[src/rtl/sys_timing_pkg.sv]
// Shared C64 timing constants and types for the clk32 domain.
package sys_timing_pkg;

  // One phi0 period spans this many clk32 cycles.
  localparam int unsigned PHI_PHASES = 32;
  // The dot clock runs at clk32 / DOT_DIV.
  localparam int unsigned DOT_DIV    = 4;
  localparam int unsigned PHASE_W    = $clog2(PHI_PHASES);
  localparam int unsigned DOT_W      = $clog2(DOT_DIV);

  localparam logic [PHASE_W-1:0] PHI2_RISE_PHASE = PHASE_W'(15);
  localparam logic [PHASE_W-1:0] CYCLE_END_PHASE = PHASE_W'(31);
  localparam logic [DOT_W-1:0]   DOT_LAST        = DOT_W'(DOT_DIV - 1);

  typedef enum logic [1:0] {
    StWaitLock = 2'd0,
    StHold     = 2'd1,
    StRun      = 2'd2
  } state_e;

  // One counter serves both the lock filter and the hold period, so size it for the larger.
  function automatic int unsigned cnt_width(input int unsigned a, input int unsigned b);
    return $clog2((a > b) ? a : b) + 1;
  endfunction

endpackage

[src/rtl/sys_timing_if.sv]
// Timing bundle broadcast from sys_timing to every VIC-II / CPU-bus consumer.
interface sys_timing_if;
  import sys_timing_pkg::*;

  logic               sys_rstn;
  logic               running;
  logic [PHASE_W-1:0] phase;
  logic               dot_ce;
  logic               phi2;
  logic               phi2_rise_ce;
  logic               cycle_end_ce;

  modport master (
    output sys_rstn,
    output running,
    output phase,
    output dot_ce,
    output phi2,
    output phi2_rise_ce,
    output cycle_end_ce
  );

  modport slave (
    input sys_rstn,
    input running,
    input phase,
    input dot_ce,
    input phi2,
    input phi2_rise_ce,
    input cycle_end_ce
  );

endinterface

[src/rtl/sys_timing_sync2.sv]
// Generic two-flop synchronizer with asynchronous active-low reset.
// Each bit is synchronized independently; only use WIDTH > 1 for unrelated level signals.
module sys_timing_sync2 #(
  parameter int unsigned WIDTH = 1
) (
  input  logic             clk,
  input  logic             rstn,
  input  logic [WIDTH-1:0] d,
  output logic [WIDTH-1:0] q
);

  logic [WIDTH-1:0] meta_q;
  logic [WIDTH-1:0] sync_q;

  // Two back-to-back flops give the first stage a full cycle to resolve.
  always_ff @(posedge clk or negedge rstn) begin
    if (!rstn) begin
      meta_q <= '0;
      sync_q <= '0;
    end else begin
      meta_q <= d;
      sync_q <= meta_q;
    end
  end

  assign q = sync_q;

endmodule

[src/rtl/sys_timing.sv]
// System reset sequencer and C64 timing-enable generator (clk32 domain).
// Filters the PLL lock, holds sys_rstn low for a fixed period, then runs the phi0 phase
// counter and decodes the dot-clock and phi2 enables from it.
module sys_timing
  import sys_timing_pkg::*;
#(
  parameter int unsigned LOCK_FILTER = 16,
  parameter int unsigned HOLD_CYCLES = 1024
) (
  input  logic           clk32,
  input  logic           resetn,
  input  logic           pll_lock,
  sys_timing_if.master   tim
);

  localparam int unsigned     CNT_W     = cnt_width(LOCK_FILTER, HOLD_CYCLES);
  localparam logic [CNT_W-1:0] FILT_LAST = CNT_W'(LOCK_FILTER - 1);
  localparam logic [CNT_W-1:0] HOLD_LAST = CNT_W'(HOLD_CYCLES - 1);

  logic               lock_s;
  state_e             state_q, state_d;
  logic [CNT_W-1:0]   cnt_q, cnt_d;
  logic [PHASE_W-1:0] phase_q, phase_d;
  logic               rstn_q, rstn_d;

  // pll_lock is asynchronous; nothing else in this block looks at it directly.
  sys_timing_sync2 #(
    .WIDTH(1)
  ) u_lock_sync (
    .clk  (clk32),
    .rstn (resetn),
    .d    (pll_lock),
    .q    (lock_s)
  );

  // Next state and shared counter; lock loss overrides every other transition.
  always_comb begin
    state_d = state_q;
    cnt_d   = cnt_q;
    if (!lock_s) begin
      state_d = StWaitLock;
      cnt_d   = '0;
    end else begin
      unique case (state_q)
        StWaitLock: begin
          if (cnt_q == FILT_LAST) begin
            state_d = StHold;
            cnt_d   = '0;
          end else begin
            cnt_d = cnt_q + 1'b1;
          end
        end
        StHold: begin
          if (cnt_q == HOLD_LAST) begin
            state_d = StRun;
            cnt_d   = '0;
          end else begin
            cnt_d = cnt_q + 1'b1;
          end
        end
        StRun: begin
          cnt_d = '0;
        end
        default: begin
          state_d = StWaitLock;
          cnt_d   = '0;
        end
      endcase
    end
  end

  // Phase and reset follow state_d so the first RUN cycle already shows phase 0 and
  // sys_rstn high, and leaving RUN zeroes both in the same cycle.
  always_comb begin
    phase_d = '0;
    rstn_d  = (state_d == StRun);
    if ((state_q == StRun) && (state_d == StRun)) begin
      phase_d = phase_q + 1'b1;
    end
  end

  // State, counter, phase and reset registers.
  always_ff @(posedge clk32 or negedge resetn) begin
    if (!resetn) begin
      state_q <= StWaitLock;
      cnt_q   <= '0;
      phase_q <= '0;
      rstn_q  <= 1'b0;
    end else begin
      state_q <= state_d;
      cnt_q   <= cnt_d;
      phase_q <= phase_d;
      rstn_q  <= rstn_d;
    end
  end

  // Enable decodes from the registered phase, all gated by running.
  always_comb begin
    tim.sys_rstn     = rstn_q;
    tim.running      = rstn_q;
    tim.phase        = phase_q;
    tim.dot_ce       = rstn_q & (phase_q[DOT_W-1:0] == DOT_LAST);
    tim.phi2         = rstn_q & phase_q[PHASE_W-1];
    tim.phi2_rise_ce = rstn_q & (phase_q == PHI2_RISE_PHASE);
    tim.cycle_end_ce = rstn_q & (phase_q == CYCLE_END_PHASE);
  end

endmodule

[src/flat_wrapper.sv]
// flat-port wrapper written by rule: the top's interface ports become plain ports
module sys_timing_flat import sys_timing_pkg::*;
#(
  parameter int unsigned LOCK_FILTER = 16,
  parameter int unsigned HOLD_CYCLES = 1024
)
  (clk32, resetn, pll_lock, tim_sys_rstn, tim_running, tim_phase, tim_dot_ce, tim_phi2, tim_phi2_rise_ce, tim_cycle_end_ce);
  sys_timing_if tim_i ();
  input  logic clk32;
  input  logic resetn;
  input  logic pll_lock;
  output wire logic [$bits(tim_i.sys_rstn)-1:0] tim_sys_rstn;
  output wire logic [$bits(tim_i.running)-1:0] tim_running;
  output wire logic [$bits(tim_i.phase)-1:0] tim_phase;
  output wire logic [$bits(tim_i.dot_ce)-1:0] tim_dot_ce;
  output wire logic [$bits(tim_i.phi2)-1:0] tim_phi2;
  output wire logic [$bits(tim_i.phi2_rise_ce)-1:0] tim_phi2_rise_ce;
  output wire logic [$bits(tim_i.cycle_end_ce)-1:0] tim_cycle_end_ce;
  assign tim_sys_rstn = tim_i.sys_rstn;
  assign tim_running = tim_i.running;
  assign tim_phase = tim_i.phase;
  assign tim_dot_ce = tim_i.dot_ce;
  assign tim_phi2 = tim_i.phi2;
  assign tim_phi2_rise_ce = tim_i.phi2_rise_ce;
  assign tim_cycle_end_ce = tim_i.cycle_end_ce;
  sys_timing #(.LOCK_FILTER(LOCK_FILTER), .HOLD_CYCLES(HOLD_CYCLES)) u_core (.clk32(clk32), .resetn(resetn), .pll_lock(pll_lock), .tim(tim_i));
endmodule
[config.mk]
export PLATFORM = asap7
export DESIGN_NAME = sys_timing_flat
export DESIGN_NICKNAME = d
export VERILOG_FILES = /design/src/rtl/sys_timing_pkg.sv /design/src/rtl/sys_timing_if.sv /design/src/rtl/sys_timing_sync2.sv /design/src/rtl/sys_timing.sv /design/src/flat_wrapper.sv
export SDC_FILE = /design/constraint.sdc
export NUM_CORES = 1
export LEC_CHECK = 0
export ABC_AREA = 1
export BUFFER_PORTS_ARGS = -buffer_cell BUFx2_ASAP7_75t_R
export CAP_MARGIN = 25
export CORE_MARGIN = 0.75
export CORE_UTILIZATION = 59
export CORNER = BC
export CTS_BUF_LIST = BUFx4_ASAP7_75t_R
export DETAILED_ROUTE_END_ITERATION = 12
export PLACE_DENSITY_LB_ADDON = 0.1
export SLEW_MARGIN = 10
export SYNTH_ARGS = -nofsm -noshare
export SYNTH_HDL_FRONTEND = slang
export SYNTH_SLANG_ARGS = --single-unit
[constraint.sdc]
# times in ps, capacitances in fF
create_clock -name clk32 -period 200 [get_ports clk32]
set_input_delay 60 -clock clk32 [delete_from_list [all_inputs] [get_ports clk32]]
set_output_delay 60 -clock clk32 [all_outputs]
set_load 0.5 [all_outputs]
==> Word level (Yosys, flattened, before mapping) <==
Cells that the tools add are included.
{ "word_totals": {"regBits": 21, "input_bits": 3, "out_inout_bits": 11, "word_cells": 31} }
{ "classes": {"add_sub_neg": 2, "eq_ne": 8, "mux": 9, "bitwise_logic": 4, "reduce_logical": 2} }
{ "op_table": {"columns": ["operator", "n"], "rows": [
  ["$mux 11", 3],
  ["$pmux 11 s2", 1],
  ["$add 11x1->11 const B", 1],
  ["$eq 11x10->1 const B", 1],
  ["$eq 11x4->1 const B", 1],
  ["$eq 2x2->1 const B", 3],
  ["$mux 2", 3],
  ["$pmux 2 s3", 1],
  ["$add 5x1->5 const B", 1],
  ["$eq 5x4->1 const B", 1],
  ["$eq 5x5->1 const B", 1],
  ["$mux 5", 1],
  ["$and 1x1->1", 4],
  ["$eq 2x1->1 const B", 1],
  ["$logic_not 2->1", 1],
  ["$logic_and 1x1->1", 1]
]} }

==> Logic depth before layout (Yosys ltp) <==
Gate-level depths: netlist (run 1).
{ "logic_depth": {"word_depth": 7, "depth_mapped": 7} }

==> Modules after synthesis <==
A second synthesis (run 1) with hierarchy kept.
{ "hier_totals": {"hier_cells": 114, "hier_area_um2": 16.198} }
{ "modules_own_cells": {"columns": ["module", "instances", "cells_each", "area_each_um2", "seq_area_each_um2"], "rows": [
  ["sys_timing", 1, 109, 15.251, 6.823],
  ["sys_timing_sync2", 1, 5, 0.948, 0.758]
]} }

==> Least setup slack after synthesis (run 1) <==
Ideal clock, no wire load.
{ "synth_path": {"path_type": "reg-to-output", "start": "register u_core.phase_q[0], in the netlist u_core.tim.phase[0]", "end": "output tim_phi2_rise_ce", "t_arrival_ps": 111.4, "t_required_ps": 140.0, "slack_ps": 28.6, "path_stages_with_launch": 5, "path_cell_list": "DFFASRHQNx1 -> NOR2x1 -> AND3x1 -> NAND2x1 -> NOR2x1"} }
{ "synth_via": {"elab_chain_cells": 2} }
{ "synth_lines": {"columns": ["item", "line", "rtl"], "rows": [
  ["start, declared", "sys_timing.sv:23", "logic [PHASE_W-1:0] phase_q, phase_d;"],
  ["start signal, assigned", "sys_timing.sv:92", "phase_q <= phase_d;"],
  ["$eq 5x4->1", "sys_timing.sv:104", "tim.phi2_rise_ce = rstn_q & (phase_q == PHI2_RISE_PHASE);"],
  ["$and 1x1->1", "sys_timing.sv:104", null],
  ["end, declared", "flat_wrapper.sv:17", "output wire logic [$bits(tim_i.phi2_rise_ce)-1:0] tim_phi2_rise_ce;"]
]} }
Every way passes these cells.

==> Worst setup path in the final report (run 1) <==
Same ends and word-level chain as after synthesis.

==> results of run 1 <==
## per-layer routing
metal / share of wire / vias to the layer above / GRT usage
M1: - / 402 / -
M2: 0.38 / 532 / 0.164
M3: 0.53 / 37 / 0.156
M4: 0.060 / 12 / 0.0205
M5: 0.021 / 0 / 0.0162
M6: 0 / 0 / 0
M7: 0 / - / 0
## metrics by stage
| step | power, uW | area [um^2] | setup TNS (ps) | utilization |
|---|---|---|---|---|
| finish | 198 | 20.1 | -35.2 | 0.756 |
| global route | 207 | 20.1 | -53.8 | 0.756 |
| CTS | 201 | 20.0 | -32.0 | 0.751 |
| detailed placement | 114 | 18.9 | 0 | 0.710 |
| global placement | 114 | 18.9 | 0 | 0.710 |
| floorplan | 110 | 16.9 | 0 | - |
## layout make-up
type                       instances  area (um^2)  share of cell area
sequential                        20         7.58               0.377
multi-input combinational         70         7.41               0.368
timing repair buffer              21         1.74              0.0863
tap                               38         1.11              0.0551
inverter                          23         1.02              0.0508
tie                               20        0.875              0.0435
clock buffer                       3        0.306              0.0152
clock inverter                     1       0.0729             0.00363
## power by group
| group | switching (uW) | internal, uW |
|---|---|---|
| Clock | 48.4 | 38.8 |
| Combinational | 11.8 | 5.56 |
| Sequential | 3.20 | 90.8 |
## worst max path at each step
stage                   startpoint          endpoint  slack, ps  cells after the start
2_1_floorplan  u_core.tim.phase[0]  tim_phi2_rise_ce         29                      4
3_3_place_gp   u_core.tim.phase[1]  tim_phi2_rise_ce         16                      5
3_5_place_dp   u_core.tim.phase[1]  tim_phi2_rise_ce         12                      5
4_1_cts        u_core.tim.phase[0]  tim_phi2_rise_ce        -17                      5
5_1_grt        u_core.tim.phase[0]  tim_phi2_rise_ce        -24                      5
6_report       u_core.tim.phase[0]  tim_phi2_rise_ce        -17                      5
## worst max-delay path: cells and delay by family (launching register included)
kind | cells | cell delay (ps)
buffers and inverters | 1 | 13
flip-flops | 1 | 48
AND/OR/NAND/NOR | 4 | 56
## Yosys cell counts, drive strengths merged
cell       number
NAND3           1
NOR3            1
AOI21           5
NAND2          15
INV            23
XNOR2           4
DFFASRHQN      20
TIEHI           1
OAI21           2
BUF             2
NOR2           25
AO21            4
XOR2            3
AND3            3
OA21            1
AND2            6
## logic make-up (layout without fill, tap and decap cells)
kind of cell / Yosys count / after routing
AOI/OAI and AO/OA: 12 / 12
xor gates and xnor gates: 7 / 7
buffers and inverters: 25 / 48
DFF: 20 / 20
other: 1 / 20
and+or+nand+nor: 51 / 51
## sequential cells by signal (all words and copies together) (netlist names)
signal,cells
u_core.u_lock_sync.meta_q,1
u_core.tim.phase,5
u_core.cnt_q,11
u_core.state_q,1
u_core.u_lock_sync.q,1
u_core.tim.running,1
## repair_timing
item / 4_1_cts / 5_1_grt
setup buffers: 5 / 2
pin swaps: 1 / 1
resized for setup: 6 / 1
endpoints found under the hold margin: 0 / 0
setup endpoints to repair: 3 / 3
==> results_dict.tcl, run 1 <==
set metrics [dict create \
    worstHoldPathType "input pin to flip-flop" \
    grt_usage 0.0731 \
    grt_pass1_wl_um 404 \
    reg2reg_to "u_core.cnt_q[5]" \
    synth.avg_cell_area_um2 0.138 \
    grt_setup_unrepaired "yes" \
    core_um2 26.6 \
    synthSimpleGateAreaFrac 0.298 \
    hpwl_um 163 \
    final_common_cell "NOR2x1" \
    clkTransAtPathRegs_ps 18 \
    nets 162 \
    vias 983 \
    critPathLaunchType "flip-flop" \
    drt-initial-drc-count 9 \
    start_util 0.603 \
    ys_ff_latch 20 \
    synthesis.area_um2 16.0 \
    synth_top_cell_by_area "DFFASRHQNx1" \
    wl_m2_um 89 \
    routed_wl_um 234 \
    yosys_warnings 1 \
    clock_latency_ps 39 \
    violations "negative setup slack" \
    setup_slack_ps -17.2 \
    holdPathStages 1 \
    critPathArrivalTime_ps 157 \
    cts_tree "done" \
    synth_compound_area_frac 0.0791 \
    h-tree-depth 1 \
    cp_slowest_cell "DFFASRHQNx1" \
    period_share 1.09 \
    nFillCells 136 \
    place_congestion 0.479 \
    diodes 0 \
    period_needed_ps 217 \
    peakVddDrop_uv 5900 \
    r2r_slack_ps 18 \
    stdcell_count 196 \
    max_stage_delay_ps 48 \
    worst-slew-pin-transition_ps 91.0 \
    routed-wl-m4_um 14 \
    overflow 0 \
    area_growth_pct 25.4 \
    port_buffers 13 \
    hold_buffers 0 \
    first_pass_iters 2 \
    die_area_um2 45.1 \
    die_h_um 6.71 \
    m3_length_um 125 \
    ant_nets 0 \
    place_inst 186 \
    synth-xor-area-share 0.0700 \
    root_buffer "BUFx4" \
    final_cell_mix "NOR2x1 (23), INVx1 (22), DFFASRHQNx1 (20), TIEHIx1 (20), NAND2x1 (13)" \
    syn_inst 116 \
    whs_endpoint "u_core.u_lock_sync.meta_q" \
    crit_top_cell "NOR2x1" \
    ys_types 20 \
    p_leak_uw 0.0101 \
    post_drt_wl_per_cell_um 1.19 \
    required_ps 140 \
    drv_cap 0 \
    ys_seq_area_frac 0.473 \
    outcome "finished, violations left" \
    placementRows 19 \
    synth_area_leaders "DFFASRHQNx1 (47%), NOR2x1 (13%), NAND2x1 (7.6%)" \
    power_density_nw_per_um2 9870 \
    hold_viol 0 \
    fp.dieW_um 6.71 \
    clockBufferDepth 2 \
    dp_slack_ps 12.5 \
    fin_hold_ws_ps 17.9 \
    viasPerCell 5.02 \
    clock.fmax_mhz 4600 \
    end_kind "output pin" \
    clock-sinks 20 \
    drc 0 \
    drv_slew 0 \
    numCtsBuffers 3 \
    r2r_start "u_core.cnt_q[0]" \
    path_class "flip-flop to output pin" \
    drive_above_1_share 0.285 \
    grt_max_degree 21 \
    crit_path_max_fanout 3 \
    setup_violations 3 \
    synth_fa_ha_area_frac 0 \
    skew_ps 2.10 \
    holdCritStartpoint "pll_lock" \
    synth_comb_area_leader "simple AND/OR/NAND/NOR gates" \
    ff2ff_path_depth 6 \
    slew_headroom 0.716 \
    synth_top_area_frac 0.473 \
    crit_path_cell_trace "NOR2x1, AND3x4, NAND2x2, NOR2x1, BUFx3" \
    grt_pass1_vias 1011 \
    ios 14 \
]
(Power assumes the default switching activity.)
==> run 2, diff against run 1 <==
--- a/config.mk
+++ b/config.mk
@@ -9,7 +9,7 @@
 export BUFFER_PORTS_ARGS = -buffer_cell BUFx2_ASAP7_75t_R
 export CAP_MARGIN = 25
 export CORE_MARGIN = 0.75
-export CORE_UTILIZATION = 59
+export CORE_UTILIZATION = 61
 export CORNER = BC
 export CTS_BUF_LIST = BUFx4_ASAP7_75t_R
 export DETAILED_ROUTE_END_ITERATION = 12
==> constraint.sdc (replaced) <==
# times in ps, capacitances in fF
create_clock -name clk32 -period 260 [get_ports clk32]
set_input_delay 78 -clock clk32 [delete_from_list [all_inputs] [get_ports clk32]]
set_output_delay 78 -clock clk32 [all_outputs]
set_load 0.5 [all_outputs]
==> run 2 against run 1 <==
The run now ends clean. Sequential share of layout area up 2.3 points. First-iteration DRC count rose to 3.8 times the previous value. Via count down 3.0%. Sequential cell count unchanged. Global-route usage down 0.21 points. Critical path depth unchanged. Final cell count down 5.6%. Combinational power down 23%. Clock skew about the same. Clock-buffer cell count unchanged. Power down 26%. Sequential power down 23%. Largest power group unchanged. Highest routed layer unchanged.
==> results_dict.tcl, run 2 (synthesized netlist as in run 1, its figures left out) <==
set metrics [dict create \
    grt_usage 0.0710 \
    path_class "flip-flop to output pin" \
    end_kind "output pin" \
    overflow 0 \
    final_cell_mix "NOR2x1 (23), INVx1 (22), DFFASRHQNx1 (20), TIEHIx1 (20), NAND2x1 (14)" \
    period_share 0.961 \
    top_register "u_core.cnt_q" \
    power.share.sequential 0.494 \
    clock.fmax_mhz 4000 \
    crit_path_max_fanout 4 \
    setup_tns_ps 0 \
    holdPathStages 1 \
    placementRows 18 \
    diodes 0 \
    post_cts_resized 0 \
    routed_wl_um 218 \
    final_common_cell "NOR2x1" \
    h-tree-depth 1 \
    grt_pass1_vias 981 \
    die_area_um2 43.9 \
    grtUsagem4 0.0158 \
    setup_violations 0 \
    first_pass_iters 2 \
    cts_setup_buffers 0 \
    p_int_uw 102 \
    hpwl_um 177 \
    swShare 0.303 \
    cts_tree "done" \
    ios 14 \
    clock-sinks 20 \
    worst-slew-pin-transition_ps 88.1 \
    pwr-share-comb 0.091 \
    use_m2 0.146 \
    critPathArrivalTime_ps 172 \
    start_util 0.650 \
    gr-usage-m3 0.157 \
    p_leak_uw 0.00854 \
    hold_viol 0 \
    viasPerCell 5.16 \
    top_usage_layer "M3" \
    required_ps 182 \
    clkTransAtPathRegs_ps 15 \
    outcome "completed" \
    root_buffer "BUFx4" \
    port_buffers 13 \
    power_switching_uw 44.5 \
    drive_above_1_share 0.228 \
    area_growth_pct 18.2 \
    post_drt_wl_per_cell_um 1.18 \
    core_um2 24.7 \
    die_h_um 6.63 \
    drv_cap 0 \
    clock_latency_ps 38 \
    drv_slew 0 \
    fin_hold_ws_ps 32.2 \
    clockBufferDepth 2 \
    grt_setup_unrepaired "no" \
    hold_buffers 0 \
    ff2ff_path_depth 6 \
    ant_nets 0 \
    place_congestion 0.502 \
    nets 154 \
    largest_reg_flops 11 \
    worstHoldPathType "flip-flop to flip-flop" \
    skew_ps 2.05 \
    period_needed_ps 250 \
    slew_headroom 0.725 \
    grt_max_degree 21 \
    numCtsBuffers 3 \
    drt-initial-drc-count 34 \
    drc 0 \
    critPathLaunchType "flip-flop" \
    fp.dieW_um 6.63 \
    pwr-share-clk 0.415 \
    grt_pass1_wl_um 394 \
    vias 954 \
    power_density_nw_per_um2 7730 \
    peakVddDrop_uv 3760 \
]
-- run 2: cell count changes in the layout (fill, tap and decap cells not counted), sizes merged --
cell  change
BUF       -8
INV       -1
-- run 2: power by group through the flow --
stage / clock network, uW / logic [uW] / registers, uW
finish: 60.9 / 13.4 / 72.4
global route: 64.9 / 14.4 / 72.4
CTS: 61.5 / 13.3 / 72.4
detailed placement: 0 / 13.3 / 74.2
global placement: 0 / 13.2 / 74.2
floorplan: 0 / 10.8 / 74.0
-- run 2: path summary, 6_finish.rpt --
check	startpoint	end	slack, ps
setup / recovery	u_core.tim.phase[0]	tim_phi2_rise_ce	10
setup reg to reg	u_core.cnt_q[0]	u_core.cnt_q[10]	73
hold / removal	u_core.u_lock_sync.meta_q	u_core.u_lock_sync.q	32
hold reg to reg	u_core.u_lock_sync.meta_q	u_core.u_lock_sync.q	32
max in group asynchronous	resetn	u_core.tim.phase[2]	201
min in group asynchronous	resetn	u_core.cnt_q[0]	46
-- run 2: cell type report --
class                      instances  area [um^2]
multi-input combinational         70         7.17
fill                             125         5.72
tap                               36         1.05
tie                               20        0.875
timing repair buffer              13        0.948
clock buffer                       3        0.306
sequential                        20         7.58
inverter                          23         1.02
-- run 2: critical path: stages (launching register included) --
cell         delay, ps
DFFASRHQNx1         52
NOR2x1              18
AND3x1              28
NAND2x1             13
NOR2x1               8
BUFx2               13
-- run 2: metal layers --
layer	wire (um)	share of wire
M3	115	0.53
M6	0	0
M2	79	0.36
M7	0	0
M5	8	0.037
M4	15	0.069
-- run 2: through the flow --
stage	instances	utilization	total power [uW]	area [um^2]	worst slack (ps)
after global routing	185	0.768	152	19.0	2.90
final	185	0.768	147	19.0	10.2
after floorplan	135	-	84.9	16.9	70.6
after detailed placement	182	0.756	87.5	18.6	52.9
after CTS	185	0.768	147	19.0	10.1
after global placement	182	0.756	87.4	18.6	53.9
==> run 3, diff against run 2 <==
--- a/config.mk
+++ b/config.mk
@@ -14,6 +14,7 @@
 export CTS_BUF_LIST = BUFx4_ASAP7_75t_R
 export DETAILED_ROUTE_END_ITERATION = 12
 export PLACE_DENSITY_LB_ADDON = 0.1
+export RECOVER_POWER = 100
 export SLEW_MARGIN = 10
 export SYNTH_ARGS = -nofsm -noshare
 export SYNTH_HDL_FRONTEND = slang
==> run 3 against run 2 <==
Clock-buffer cell count stayed put. Core utilization is 0.53 points lower. Clock power hardly changed. Sequential share of layout area is 0.28 points higher. Sequential power hardly changed. First-iteration DRC count is 18% higher. Critical path type unchanged. Largest power group unchanged.
==> results_dict.tcl, run 3 (synthesized netlist as in run 1, its figures left out) <==
set metrics [dict create \
    ios 14 \
    fin_hold_ws_ps 32.2 \
    place_congestion 0.502 \
    period_needed_ps 250 \
    m3_length_um 113 \
    die_area_um2 43.9 \
    worst-slew-pin-transition_ps 88.6 \
    place_inst 182 \
    crit_path_max_fanout 4 \
    clock.fmax_mhz 4010 \
    die_h_um 6.63 \
    diodes 0 \
    hpwl_um 177 \
    area_growth_pct 17.4 \
    end_kind "output pin" \
    grt_pass1_vias 981 \
    stdcell_count 185 \
    critPathLaunchType "flip-flop" \
    routed-wl-m4_um 15 \
    routed_wl_um 219 \
    clkTransAtPathRegs_ps 15 \
    drive_above_1_share 0.208 \
    nFillCells 126 \
    grt_pass1_wl_um 394 \
    crit_path_cell_trace "NOR2x1, AND3x1, NAND2x1, NOR2x1, BUFx2" \
    grt_usage 0.0710 \
    multi_input_area_um2 7.06 \
    power_density_nw_per_um2 7790 \
    seqCellArea_um2 7.58 \
    slew_headroom 0.723 \
    vias 968 \
    p_leak_uw 0.00844 \
    setup_tns_ps 0 \
    crit_top_cell "NOR2x1" \
    post_cts_resized 0 \
    viasPerCell 5.23 \
    hold_viol 0 \
    cp_slowest_cell "DFFASRHQNx1" \
    drt-initial-drc-count 40 \
    max_stage_delay_ps 52 \
    critPathArrivalTime_ps 172 \
    path_class "flip-flop to output pin" \
    grt_setup_unrepaired "no" \
    h-tree-depth 1 \
    hold_buffers 0 \
    clockBufferDepth 2 \
    skew_ps 2.05 \
    largest_reg_flops 11 \
    first_pass_iters 2 \
    utilization 0.763 \
    start_util 0.650 \
    drv_cap 0 \
    clock-sinks 20 \
    required_ps 182 \
    post_drt_wl_per_cell_um 1.18 \
    cts_tree "done" \
    cts_setup_buffers 0 \
    root_buffer "BUFx4" \
    drc 0 \
    nets 154 \
    worstHoldPathType "flip-flop to flip-flop" \
    fp.dieW_um 6.63 \
    top_register "u_core.cnt_q" \
    overflow 0 \
    port_buffers 13 \
    wl_m2_um 81 \
    core_um2 24.7 \
    peakVddDrop_uv 3760 \
    period_share 0.960 \
    setup_violations 0 \
    final_cell_mix "NOR2x1 (24), INVx1 (23), DFFASRHQNx1 (20), TIEHIx1 (20), NAND2x1 (15)" \
    final_common_cell "NOR2x1" \
    clock_latency_ps 38 \
    drv_slew 0 \
    grt_max_degree 21 \
    numCtsBuffers 3 \
    placementRows 18 \
    outcome "completed" \
    ant_nets 0 \
]
==> run 3: cell count changes in the layout (fill, tap and decap cells not counted) <==
cell	before	now
NOR2x1	23	24
INVx1	22	23
NAND2x1	14	15
NOR2x2	2	1
NAND2x2	1	0
INVx2	1	0
==> run 3: layer usage <==
| layer | part of all wire | global-route usage | up-vias |
|---|---|---|---|
| M1 | - | - | 385 |
| M2 | 0.37 | 0.146 | 522 |
| M3 | 0.52 | 0.157 | 49 |
| M4 | 0.068 | 0.0158 | 12 |
| M5 | 0.037 | 0.0277 | 0 |
| M6 | 0 | 0 | 0 |
| M7 | 0 | 0 | - |
==> run 3: worst max-delay path, delay by kind of cell (launching register included) <==
kind / cells / cell delay [ps]
buffers and inverters: 1 / 13
DFF: 1 / 52
and+or+nand+nor: 4 / 68
==> run 3: stage by stage <==
step | cell area [um^2] | total power (uW) | setup WS (ps)
after floorplan | 16.9 | 84.9 | 70.6
after global placement | 18.6 | 87.4 | 53.9
after detailed placement | 18.6 | 87.5 | 52.9
after CTS | 19.0 | 147 | 10.1
after global routing | 18.8 | 152 | 3.02
final | 18.8 | 147 | 10.3
==> run 3: path summary, 6_finish.rpt <==
path | start | endpoint | slack (ps) | depth (start not counted)
max | u_core.tim.phase[0] | tim_phi2_rise_ce | 10 | 5
min | u_core.u_lock_sync.meta_q | u_core.u_lock_sync.q | 32 | 1
max reg2reg | u_core.cnt_q[0] | u_core.cnt_q[10] | 56 | 6
min reg2reg | u_core.u_lock_sync.meta_q | u_core.u_lock_sync.q | 32 | 1
max in group asynchronous | resetn | u_core.tim.phase[2] | 201 | 1
min in group asynchronous | resetn | u_core.cnt_q[0] | 46 | 1
==> run 3: layout make-up <==
class / count / share of cell area
clock buffers: 3 / 0.0163
multi-input cells: 70 / 0.375
inverters: 23 / 0.0534
flip-flops and latches: 20 / 0.403
tie cells: 20 / 0.0465
repair buffers: 13 / 0.0503
well taps: 36 / 0.0558
==> run 3: power breakdown <==
| part | leakage [uW] | total [uW] | internal (uW) | switching [uW] |
|---|---|---|---|---|
| Combinational | 0.00616 | 13.2 | 4.27 | 8.97 |
| Sequential | 0.00205 | 72.4 | 70.0 | 2.39 |
| Clock | 0.000228 | 61.0 | 27.9 | 33.1 |
